[src/rtl/gpr_wb_pkg.sv]
// Shared widths and the load tag record for the GPR writeback unit.
package gpr_wb_pkg;
  localparam int REG_AW = 5;
  localparam int DATA_W = 32;
  localparam int NREGS  = 1 << REG_AW;
  localparam logic [REG_AW-1:0] RA_REG = 5'd31;

  typedef struct packed {
    logic [REG_AW-1:0] dst;
    logic              kill;
  } wb_tag_t;
endpackage

[src/rtl/gpr_writeback_unit_tag_fifo.sv]
// wb_tag_fifo: in-order circular buffer of outstanding load destinations.
// Supports marking every live entry with a given dst as killed (WAW by a
// younger ALU write) and produces the pending-load scoreboard mask.
module wb_tag_fifo
  import gpr_wb_pkg::*;
#(
  parameter int LD_DEPTH = 4
) (
  input  logic              clk,
  input  logic              reset,
  input  logic              push,
  input  logic [REG_AW-1:0] push_dst,
  input  logic              pop,
  input  logic              kill_en,
  input  logic [REG_AW-1:0] kill_dst,
  output logic              full,
  output logic              empty,
  output wb_tag_t           head,
  output logic [NREGS-1:0]  pend_mask
);
  localparam int PW = $clog2(LD_DEPTH);

  wb_tag_t [LD_DEPTH-1:0] mem_q, mem_d;
  logic [PW:0] wr_ptr_q, wr_ptr_d, rd_ptr_q, rd_ptr_d;
  logic [PW:0] count;
  logic [LD_DEPTH-1:0] valid;
  logic do_push, do_pop;

  assign count   = wr_ptr_q - rd_ptr_q;
  assign full    = (count == (PW+1)'(LD_DEPTH));
  assign empty   = (count == '0);
  assign head    = mem_q[rd_ptr_q[PW-1:0]];
  assign do_push = push && !full;
  assign do_pop  = pop && !empty;

  // An entry is live when its distance from the read pointer is below count.
  for (genvar i = 0; i < LD_DEPTH; i++) begin : g_valid
    logic [PW-1:0] off;
    assign off      = PW'(i) - rd_ptr_q[PW-1:0];
    assign valid[i] = ({1'b0, off} < count);
  end

  // Kill matching live entries; the slot being pushed is not live yet, so a
  // same-cycle load to the same register survives (it is the younger one).
  always_comb begin
    mem_d = mem_q;
    for (int i = 0; i < LD_DEPTH; i++)
      if (kill_en && valid[i] && mem_q[i].dst == kill_dst) mem_d[i].kill = 1'b1;
    if (do_push) mem_d[wr_ptr_q[PW-1:0]] = '{dst: push_dst, kill: 1'b0};
  end

  // Pointer advance.
  always_comb begin
    wr_ptr_d = wr_ptr_q + (PW+1)'(do_push);
    rd_ptr_d = rd_ptr_q + (PW+1)'(do_pop);
  end

  // Scoreboard mask from live, unkilled entries (head still counts while popping).
  always_comb begin
    pend_mask = '0;
    for (int i = 0; i < LD_DEPTH; i++)
      if (valid[i] && !mem_q[i].kill) pend_mask[mem_q[i].dst] = 1'b1;
  end

  // State registers.
  always_ff @(posedge clk) begin
    if (reset) begin
      mem_q    <= '0;
      wr_ptr_q <= '0;
      rd_ptr_q <= '0;
    end else begin
      mem_q    <= mem_d;
      wr_ptr_q <= wr_ptr_d;
      rd_ptr_q <= rd_ptr_d;
    end
  end
endmodule

[src/rtl/gpr_writeback_unit.sv]
// gpr_writeback_unit: arbitrates ALU results and in-order load returns onto
// the single GPR write port. Load returns win; an ALU result that loses is
// parked in a one-entry skid and written on the next free cycle.
// Optional WB_STATS_EN adds saturating stall / killed-load counters.
module gpr_writeback_unit
  import gpr_wb_pkg::*;
#(
  parameter int LD_DEPTH = 4
) (
  input  logic              clk,
  input  logic              reset,
  input  logic              alu_valid,
  output logic              alu_ready,
  input  logic [REG_AW-1:0] alu_dst,
  input  logic              alu_jal,
  input  logic [DATA_W-1:0] alu_data,
  input  logic              ld_issue,
  input  logic [REG_AW-1:0] ld_dst,
  output logic              ld_ready,
  input  logic              ld_rvalid,
  input  logic [DATA_W-1:0] ld_rdata,
  output logic              wr_en,
  output logic [REG_AW-1:0] wr_addr,
  output logic [DATA_W-1:0] wr_data,
  output logic [NREGS-1:0]  pend_mask,
`ifdef WB_STATS_EN
  output logic [15:0]       stat_alu_stall,
  output logic [15:0]       stat_ld_kill,
`endif
  output logic              ld_err
);
  logic              skid_valid_q, skid_valid_d;
  logic [REG_AW-1:0] skid_dst_q, skid_dst_d;
  logic [DATA_W-1:0] skid_data_q, skid_data_d;
  logic              wr_en_q, wr_en_d;
  logic [REG_AW-1:0] wr_addr_q, wr_addr_d;
  logic [DATA_W-1:0] wr_data_q, wr_data_d;
  logic              ld_err_q, ld_err_d;
  logic              fifo_full, fifo_empty, alu_acc, ld_pop;
  logic [REG_AW-1:0] alu_eff_dst;
  wb_tag_t           head;

  assign alu_ready   = !skid_valid_q;
  assign alu_acc     = alu_valid && alu_ready;
  assign alu_eff_dst = alu_jal ? RA_REG : alu_dst;
  assign ld_ready    = !fifo_full;
  assign ld_pop      = ld_rvalid && !fifo_empty;

  wb_tag_fifo #(.LD_DEPTH(LD_DEPTH)) u_tag_fifo (
    .clk      (clk),
    .reset    (reset),
    .push     (ld_issue && ld_ready),
    .push_dst (ld_dst),
    .pop      (ld_pop),
    .kill_en  (alu_acc),
    .kill_dst (alu_eff_dst),
    .full     (fifo_full),
    .empty    (fifo_empty),
    .head     (head),
    .pend_mask(pend_mask)
  );

  // Write arbiter: load return > skid > fresh ALU; r0 and killed loads are
  // consumed without asserting wr_en.
  always_comb begin
    skid_valid_d = skid_valid_q;
    skid_dst_d   = skid_dst_q;
    skid_data_d  = skid_data_q;
    wr_en_d      = 1'b0;
    wr_addr_d    = wr_addr_q;
    wr_data_d    = wr_data_q;
    if (ld_pop) begin
      if (!head.kill && head.dst != '0) begin
        wr_en_d   = 1'b1;
        wr_addr_d = head.dst;
        wr_data_d = ld_rdata;
      end
      if (alu_acc) begin
        skid_valid_d = 1'b1;
        skid_dst_d   = alu_eff_dst;
        skid_data_d  = alu_data;
      end
    end else if (skid_valid_q) begin
      skid_valid_d = 1'b0;
      if (skid_dst_q != '0) begin
        wr_en_d   = 1'b1;
        wr_addr_d = skid_dst_q;
        wr_data_d = skid_data_q;
      end
    end else if (alu_acc && alu_eff_dst != '0) begin
      wr_en_d   = 1'b1;
      wr_addr_d = alu_eff_dst;
      wr_data_d = alu_data;
    end
  end

  // Sticky error on a return with no outstanding tag.
  always_comb ld_err_d = ld_err_q || (ld_rvalid && fifo_empty);

  // State registers.
  always_ff @(posedge clk) begin
    if (reset) begin
      skid_valid_q <= 1'b0;
      skid_dst_q   <= '0;
      skid_data_q  <= '0;
      wr_en_q      <= 1'b0;
      wr_addr_q    <= '0;
      wr_data_q    <= '0;
      ld_err_q     <= 1'b0;
    end else begin
      skid_valid_q <= skid_valid_d;
      skid_dst_q   <= skid_dst_d;
      skid_data_q  <= skid_data_d;
      wr_en_q      <= wr_en_d;
      wr_addr_q    <= wr_addr_d;
      wr_data_q    <= wr_data_d;
      ld_err_q     <= ld_err_d;
    end
  end

  assign wr_en   = wr_en_q;
  assign wr_addr = wr_addr_q;
  assign wr_data = wr_data_q;
  assign ld_err  = ld_err_q;

`ifdef WB_STATS_EN
  logic [15:0] stall_q, stall_d, kill_q, kill_d;

  // Saturating counters: stalled ALU offers and killed load pops.
  always_comb begin
    stall_d = stall_q;
    kill_d  = kill_q;
    if (alu_valid && !alu_ready && stall_q != 16'hFFFF) stall_d = stall_q + 16'd1;
    if (ld_pop && head.kill && kill_q != 16'hFFFF)      kill_d  = kill_q + 16'd1;
  end

  // Counter registers.
  always_ff @(posedge clk) begin
    if (reset) begin
      stall_q <= '0;
      kill_q  <= '0;
    end else begin
      stall_q <= stall_d;
      kill_q  <= kill_d;
    end
  end

  assign stat_alu_stall = stall_q;
  assign stat_ld_kill   = kill_q;
`endif
endmodule

[config.mk]
export PLATFORM = ihp-sg13g2
export DESIGN_NAME = gpr_writeback_unit
export DESIGN_NICKNAME = d
export VERILOG_FILES = /design/src/rtl/gpr_wb_pkg.sv /design/src/rtl/gpr_writeback_unit_tag_fifo.sv /design/src/rtl/gpr_writeback_unit.sv
export SDC_FILE = /design/constraint.sdc
export NUM_CORES = 1
export LEC_CHECK = 0
export ABC_AREA = 1
export BUFFER_PORTS_ARGS = -buffer_cell sg13g2_buf_4
export CORE_ASPECT_RATIO = 0.5
export CORE_MARGIN = 22
export CORE_UTILIZATION = 35
export DETAILED_ROUTE_END_ITERATION = 10
export HOLD_SLACK_MARGIN = 0.15
export PLACE_DENSITY = 0.57
export REMOVE_ABC_BUFFERS = 1
export SLEW_MARGIN = 10
export SYNTH_ARGS = -nofsm -noshare
export SYNTH_HDL_FRONTEND = slang
export SYNTH_SLANG_ARGS = --single-unit
[constraint.sdc]
create_clock -name clk -period 3.7 [get_ports clk]
set_input_delay 0.74 -clock clk [delete_from_list [all_inputs] [get_ports clk]]
set_output_delay 0.74 -clock clk [all_outputs]
set_load 0.02 [all_outputs]
==> results of run 1 <==
==> cell families (layout without fill, tap and decap cells) <==
family          Yosys count  in the layout  synth area share
flops                   107            107            0.3768
xor+xnor                  7              7          0.007305
other cells               1            107         0.0005218
simple gates            693            693            0.4101
compound gates          132            132           0.09095
buf+inv                 204            381            0.1143
==> power groups by stage <==
stage | sequential, mW | combinational [mW] | clock, mW
after global routing | 1.83 | 0.998 | 1.09
after floorplan | 1.86 | 0.488 | 0
after CTS | 1.82 | 0.897 | 1.04
final | 1.82 | 0.891 | 1.02
after detailed placement | 1.84 | 0.894 | 0
after global placement | 1.83 | 0.887 | 0
==> registers in the layout, summed over array words and instances (netlist names) <==
signal,count
skid_dst_q,5
u_tag_fifo.mem_q,24
skid_data_q,32
wr_en,1
skid_valid_q,1
u_tag_fifo.wr_ptr_q,3
ld_err,1
wr_data,32
wr_addr,5
u_tag_fifo.rd_ptr_q,3
==> how the worst max path moves through the flow <==
stage / to / slack, ps / cells past startpoint
finish: pend_mask[18] / 870 / 13
global route: pend_mask[5] / 680 / 13
CTS: pend_mask[8] / 900 / 13
detailed placement: wr_data[20] / 1060 / 14
global placement: wr_data[20] / 1170 / 14
floorplan: wr_addr[0] / 170 / 7
==> Yosys cell counts <==
cell type	count
sg13g2_buf_16	1
sg13g2_nor2_2	11
sg13g2_inv_4	3
sg13g2_xor2_1	1
sg13g2_inv_8	1
sg13g2_buf_8	6
sg13g2_or2_1	1
sg13g2_nand3_1	157
sg13g2_xnor2_1	6
sg13g2_nor3_1	64
sg13g2_a21oi_1	50
sg13g2_nand2_1	241
sg13g2_dfrbpq_1	107
sg13g2_inv_1	121
sg13g2_and2_1	4
sg13g2_nor4_1	3
sg13g2_tiehi	1
sg13g2_buf_2	27
sg13g2_or2_2	1
sg13g2_inv_2	2
sg13g2_inv_16	1
sg13g2_a22oi_1	35
sg13g2_nand2_2	18
sg13g2_nor3_2	1
sg13g2_o21ai_1	46
sg13g2_nand4_1	3
sg13g2_buf_4	13
sg13g2_nor2b_1	68
sg13g2_a21oi_2	1
sg13g2_buf_1	29
sg13g2_nor2_1	120
sg13g2_nand2b_1	1
==> layer usage <==
layer / global-route usage / vias to the layer above / wire length (um)
Metal2: 0.2040 / 3529 / 19960
Metal4: 0 / 0 / 954
Metal5: 0 / - / 0
Metal3: 0.1155 / 199 / 14220
Metal1: - / 4220 / -
==> layout make-up <==
type                    count  area, um2
fillers                  2566      21980
clock inverters             5      27.22
multi-input cells         832       7073
flip-flops and latches    107       5242
repair buffers            231       2780
tie cells                 107      776.6
inverters                 128      758.4
clock buffers              17      771.1
==> per-stage QoR <==
| step | setup WS [ps] | hold slack (ps) |
|---|---|---|
| 2_1_floorplan | 174.8 | 264.1 |
| 3_3_place_gp | 1168 | 275.1 |
| 6_report | 873.2 | 283.8 |
| 3_5_place_dp | 1058 | 278.9 |
| 5_1_grt | 678.6 | 304.4 |
| 4_1_cts | 904.2 | 287.2 |
==> worst max-delay path, delay by kind of cell (launching register included) <==
family,cells,cell delay [ps]
xor gates and xnor gates,1,170
and+or+nand+nor,6,620
DFF,1,190
buffers and inverters,5,820
AOI/OAI and AO/OA,1,80
==> out/qor.json, run 1 <==
{
  "regToRegEndpoint": "wr_data[20]",
  "first_pass_iters": 6,
  "ant_diodes": 0,
  "synthCells": 1144,
  "cts.path.max_buffers": 2,
  "internal-power_mw": 2.787,
  "seq_power_share": 0.488,
  "synth_sequential_area_ratio": 0.3768,
  "routed-via-count": 7948,
  "drc": 0,
  "critical_path.max_stage_delay_ps": 310,
  "design.portCount": 153,
  "place_inst": 1405,
  "horizontal_die_dimension_um": 325.9,
  "first_global_vias": 8055,
  "period_share": 0.7640,
  "die_h_um": 185.0,
  "cp-start-kind": "flop",
  "setup-violations-final": 0,
  "worst_path_max_delay_cell": "sg13g2_buf_1",
  "fin_skew_ps": 10.96,
  "number_of_pins_exceeding_their_max_slew_limit_in_the_final_report": 0,
  "critical_path.max_fanout": 8,
  "critical_path.startpoint": "u_tag_fifo.rd_ptr_q[1]",
  "tritoncts": "done",
  "finalWeightedCongestion": 0.5136,
  "postSynthRegisterBits": 107,
  "globalRouteTotalUtil": 0.07717,
  "worst_setup_hold_path_clk_slew_ps": 30,
  "run_status": "complete, but fails checks",
  "cts_resized": 0,
  "worst_hold_end": "ld_err",
  "number_of_max_fanout_violations_in_the_final_report": 1,
  "vdd_ir_drop_max_mv": 4.594,
  "finalSetupTns_ps": 0,
  "max_freq_mhz": 353.8,
  "worst-setup-path-type": "reg -> out",
  "cts.hold.buffers_added": 0,
  "clk_latency_ps": 220,
  "ys_top_cells_by_area": "sg13g2_dfrbpq_1 (38%), sg13g2_nand2_1 (13%), sg13g2_nand3_1 (10%), sg13g2_nor2_1 (6.3%), sg13g2_inv_1 (4.7%)",
  "route.detailed.wl_per_inst_um": 24.63,
  "rsz0062_at_grt": "no",
  "netlist.area_leader.share": 0.3768,
  "critPathMostFrequentCell": "sg13g2_buf_1",
  "final_util": 0.4422,
  "reg2reg_depth": 14,
  "grt_antenna_before_repair": 0,
  "tapcell.inserted": 0,
  "syn_area_um2": 13910,
  "antenna_left": 0,
  "hold_viol": 0,
  "synth.lib_cells_used.distinct": 32,
  "area.growth.synth_to_final_pct": 25.28,
  "grt_start_max_net_pins": 17,
  "remaining_global_route_overflow": 0,
  "hpwl_mm": 29.06,
  "timing.hold.worst_path_depth": 2,
  "critPathCaptureType": "output port",
  "finalCriticalPeriod_ps": 2827,
  "clock-sinks": 107,
  "timing.critical_path.arrival_ps": 2090,
  "route.final.wire_length_mm": 35.14,
  "critical_path.reg2reg.startpoint": "u_tag_fifo.rd_ptr_q[1]",
  "most-common-layout-cells": "sg13g2_nand2_1 (241), sg13g2_nand3_1 (157), sg13g2_buf_4 (152)",
  "comb_power_share": 0.239,
  "vias_per_cell": 5.570,
  "min_from": "ld_err",
  "p_per_area_nw_per_um2": 214.1,
  "required_ps": 2960,
  "violated_checks": "max-fanout violations",
  "worst_slew_margin_rel": 0.8100,
  "drive_gt1_frac": 0.1458,
  "power_switching_share": 0.2526,
  "clk_root_buffer_cell": "sg13g2_buf_16",
  "cts_made_buffers": 17,
  "power.leakage_nw": 1447,
  "p_switching_mw": 0.9421,
  "mostFrequentLayoutCell": "sg13g2_nand2_1",
  "ys_warn_count": 1,
  "average_footprint_of_a_synthesized_cell_um2": 12.16,
  "holdCritPathClass": "reg -> reg",
  "finalInstanceArea_um2": 17430,
  "stdcell_count": 1427,
  "grt_first_pass_wirelength_mm": 55.14,
  "rrSetupSlack_ps": 1100,
  "initial_core_util": 0.3530,
  "fp.coreArea_um2": 39410,
  "fin_total_pwr_mw": 3.730,
  "cts_post_setup_buffers_inserted": 0,
  "h-tree-depth": 4,
  "synth_largest_area_cell": "sg13g2_dfrbpq_1",
  "rows": 37,
  "power.share.clock": 0.273,
  "die_area_um2": 60290,
  "maxCapViolCount": 0,
  "path_cells": "buf_1, inv_16, nand2_2, a21oi_2, xnor2_1, nand2_1, nor2b_1, nor3_2, buf_1, buf_1, nand3_1, nand3_1, buf_4",
  "worst-slew-pin-transition_ps": 476.5,
  "detailed_place.area_um2": 16630,
  "detailed_route_iter0_violations": 302,
  "finish.net_count": 1504,
  "i_o_buffers": 152
}
No activity file was read; power rests on OpenSTA's default activity.
==> run 2: changes to the inputs <==
--- a/config.mk
+++ b/config.mk
@@ -5,7 +5,7 @@
 export SDC_FILE = /design/constraint.sdc
 export NUM_CORES = 1
 export LEC_CHECK = 0
-export ABC_AREA = 1
+export ABC_AREA = 0
 export BUFFER_PORTS_ARGS = -buffer_cell sg13g2_buf_4
 export CORE_ASPECT_RATIO = 0.5
 export CORE_MARGIN = 22
==> constraint.sdc (replaced) <==
create_clock -name clk -period 2.9 [get_ports clk]
set_input_delay 0.58 -clock clk [delete_from_list [all_inputs] [get_ports clk]]
set_output_delay 0.58 -clock clk [all_outputs]
set_load 0.02 [all_outputs]
==> out/qor.json, run 2 <==
{
  "maxCapViolCount": 0,
  "area.growth.synth_to_final_pct": 25.17,
  "hold-worst-slack_ps": 285.5,
  "rrSetupSlack_ps": 740,
  "yosys_most_used_dff": "sg13g2_dfrbpq_1",
  "finalInstanceArea_um2": 17340,
  "worst-slew-pin-transition_ps": 631.1,
  "detailed_place.area_um2": 16540,
  "grt_first_pass_wirelength_mm": 53.42,
  "route.final.wire_length_mm": 34.86,
  "cts.hold.buffers_added": 0,
  "timing.hold.worst_path_depth": 2,
  "critPathMostFrequentCell": "sg13g2_buf_1",
  "reg2reg_depth": 11,
  "most-common-layout-cells": "sg13g2_buf_4 (152), sg13g2_nand2_1 (141), sg13g2_dfrbpq_1 (107), sg13g2_tiehi (107), sg13g2_buf_1 (90)",
  "grt_start_max_net_pins": 17,
  "worst-setup-path-type": "reg -> out",
  "worst_hold_end": "ld_err",
  "finish.net_count": 1303,
  "h-tree-depth": 4,
  "synth_largest_area_cell": "sg13g2_dfrbpq_1",
  "fp.coreArea_um2": 39340,
  "synth.lib_cells_used.distinct": 33,
  "holdCritPathClass": "reg -> reg",
  "first_pass_iters": 4,
  "postSynthRegisterBits": 107,
  "critical_path.startpoint": "u_tag_fifo.wr_ptr_q[1]",
  "grt_util_metal2": 0.1976,
  "drc": 0,
  "mostFrequentLayoutCell": "sg13g2_buf_4",
  "fin_skew_ps": 12.32,
  "design.portCount": 153,
  "detailed_route_iter0_violations": 319,
  "syn_area_um2": 13850,
  "grt_busiest_layer": "Metal2",
  "clk_root_buffer_cell": "sg13g2_buf_16",
  "fin_total_pwr_mw": 4.754,
  "number_of_max_fanout_violations_in_the_final_report": 1,
  "horizontal_die_dimension_um": 325.4,
  "die_area_um2": 60090,
  "ys_warn_count": 1,
  "routed-via-count": 7317,
  "globalRouteTotalUtil": 0.07667,
  "violated_checks": "max-fanout violations",
  "hpwl_mm": 28.23,
  "cts_resized": 0,
  "critPathCaptureType": "output port",
  "yosysMostFrequentCell": "sg13g2_nand2_1",
  "critical_path.max_stage_delay_ps": 360,
  "finalCriticalPeriod_ps": 2660,
  "cp-start-kind": "flop",
  "period_share": 0.9173,
  "number_of_pins_exceeding_their_max_slew_limit_in_the_final_report": 0,
  "metal3_usage": 0.1169,
  "synthCells": 957,
  "die_h_um": 184.7,
  "antenna_left": 0,
  "cts_made_buffers": 17,
  "p_per_area_nw_per_um2": 274.2,
  "cts.path.max_buffers": 2,
  "setup-violations-final": 0,
  "ant_diodes": 0,
  "i_o_buffers": 152,
  "final.fill_count": 2441,
  "hold_viol": 0,
  "required_ps": 2320,
  "rows": 37,
  "run_status": "complete, but fails checks",
  "critical_path.max_fanout": 8,
  "worst_slew_margin_rel": 0.7483,
  "netlist.area_leader.share": 0.3784,
  "vdd_ir_drop_max_mv": 4.246,
  "finalSetupTns_ps": 0,
  "tritoncts": "done",
  "route.detailed.wl_per_inst_um": 28.43,
  "rsz0062_at_grt": "no",
  "power.leakage_nw": 1465,
  "worst_path_max_delay_cell": "sg13g2_a21oi_1",
  "grt_antenna_before_repair": 0,
  "regToRegEndpoint": "wr_data[21]",
  "cts_post_setup_buffers_inserted": 0,
  "yosys-top-cells-count": "sg13g2_nand2_1 (141), sg13g2_dfrbpq_1 (107), sg13g2_mux2_1 (85)",
  "average_footprint_of_a_synthesized_cell_um2": 14.48,
  "final_util": 0.4408,
  "synth_sequential_area_ratio": 0.3784,
  "critical_path.reg2reg.startpoint": "u_tag_fifo.wr_ptr_q[1]",
  "initial_core_util": 0.3522,
  "metal4_usage": 0.002265,
  "clock-sinks": 107,
  "min_from": "ld_err",
  "remaining_global_route_overflow": 0,
  "ys_top_cells_by_area": "sg13g2_dfrbpq_1 (38%), sg13g2_mux2_1 (11%), sg13g2_nand2_1 (7.4%), sg13g2_a21oi_1 (5.5%), sg13g2_nand3_1 (5.2%)",
  "finalWeightedCongestion": 0.5165,
  "tapcell.inserted": 0,
  "clk_latency_ps": 230,
  "vias_per_cell": 5.968,
  "worst_setup_hold_path_clk_slew_ps": 30,
  "max_freq_mhz": 375.9,
  "timing.critical_path.arrival_ps": 2080,
  "drive_gt1_frac": 0.1444,
  "first_global_vias": 7433,
  "path_cells": "buf_1, buf_1, nand2_1, and4_1, or4_1, a21oi_1, nand4_1, nand3_1, buf_4"
}
## run 2: worst max-delay path by stage
stage,endpoint
after floorplan,skid_dst_q[2]
after global placement,pend_mask[29]
after detailed placement,pend_mask[29]
after CTS,pend_mask[29]
after global routing,pend_mask[29]
final,pend_mask[29]
## run 2: report_power, final
group | switching (mW) | internal [mW]
logic | 0.592 | 0.557
registers | 0.0696 | 2.22
clock network | 0.467 | 0.852
total | 1.13 | 3.62
## run 2: metrics by stage
stage	worst slack, ps	instances
after floorplan	-171.0	962
after global placement	631.8	1204
after detailed placement	536.6	1204
after CTS	278.4	1226
after global routing	112.2	1226
final	239.7	1226
## run 2: layout make-up
cell class                 instances  area [um2]  share of cell area
tie                              107       776.6             0.04478
clock buffer                      17       771.1             0.04447
multi-input combinational        727        7552              0.4354
timing repair buffer             242        2859              0.1649
clock inverter                     5       27.22            0.001569
sequential                       107        5242              0.3023
inverter                          21       114.3            0.006591
## run 2: cells by family after synthesis
| logic type | share of synthesized area |
|---|---|
| other | 0.0005239 |
| DFF | 0.3784 |
| xor gates and xnor gates | 0.01991 |
| and+or+nand+nor | 0.2960 |
| muxes | 0.1278 |
| buffers and inverters | 0.07609 |
| AOI/OAI and AO/OA | 0.1013 |
## run 2: critical path: cells and delay by family, from the launching register on
kind,cells,cell delay [ps]
AOI/OAI and AO/OA,1,360
and+or+nand+nor,5,810
DFF,1,240
buffers and inverters,3,450
## run 2: layer usage
metal | vias up | part of all wire | wire length, um
Metal2 | 3273 | 0.55 | 19030
Metal5 | - | 0.0020 | 69
Metal3 | 228 | 0.41 | 14380
Metal1 | 3806 | - | -
Metal4 | 10 | 0.039 | 1375
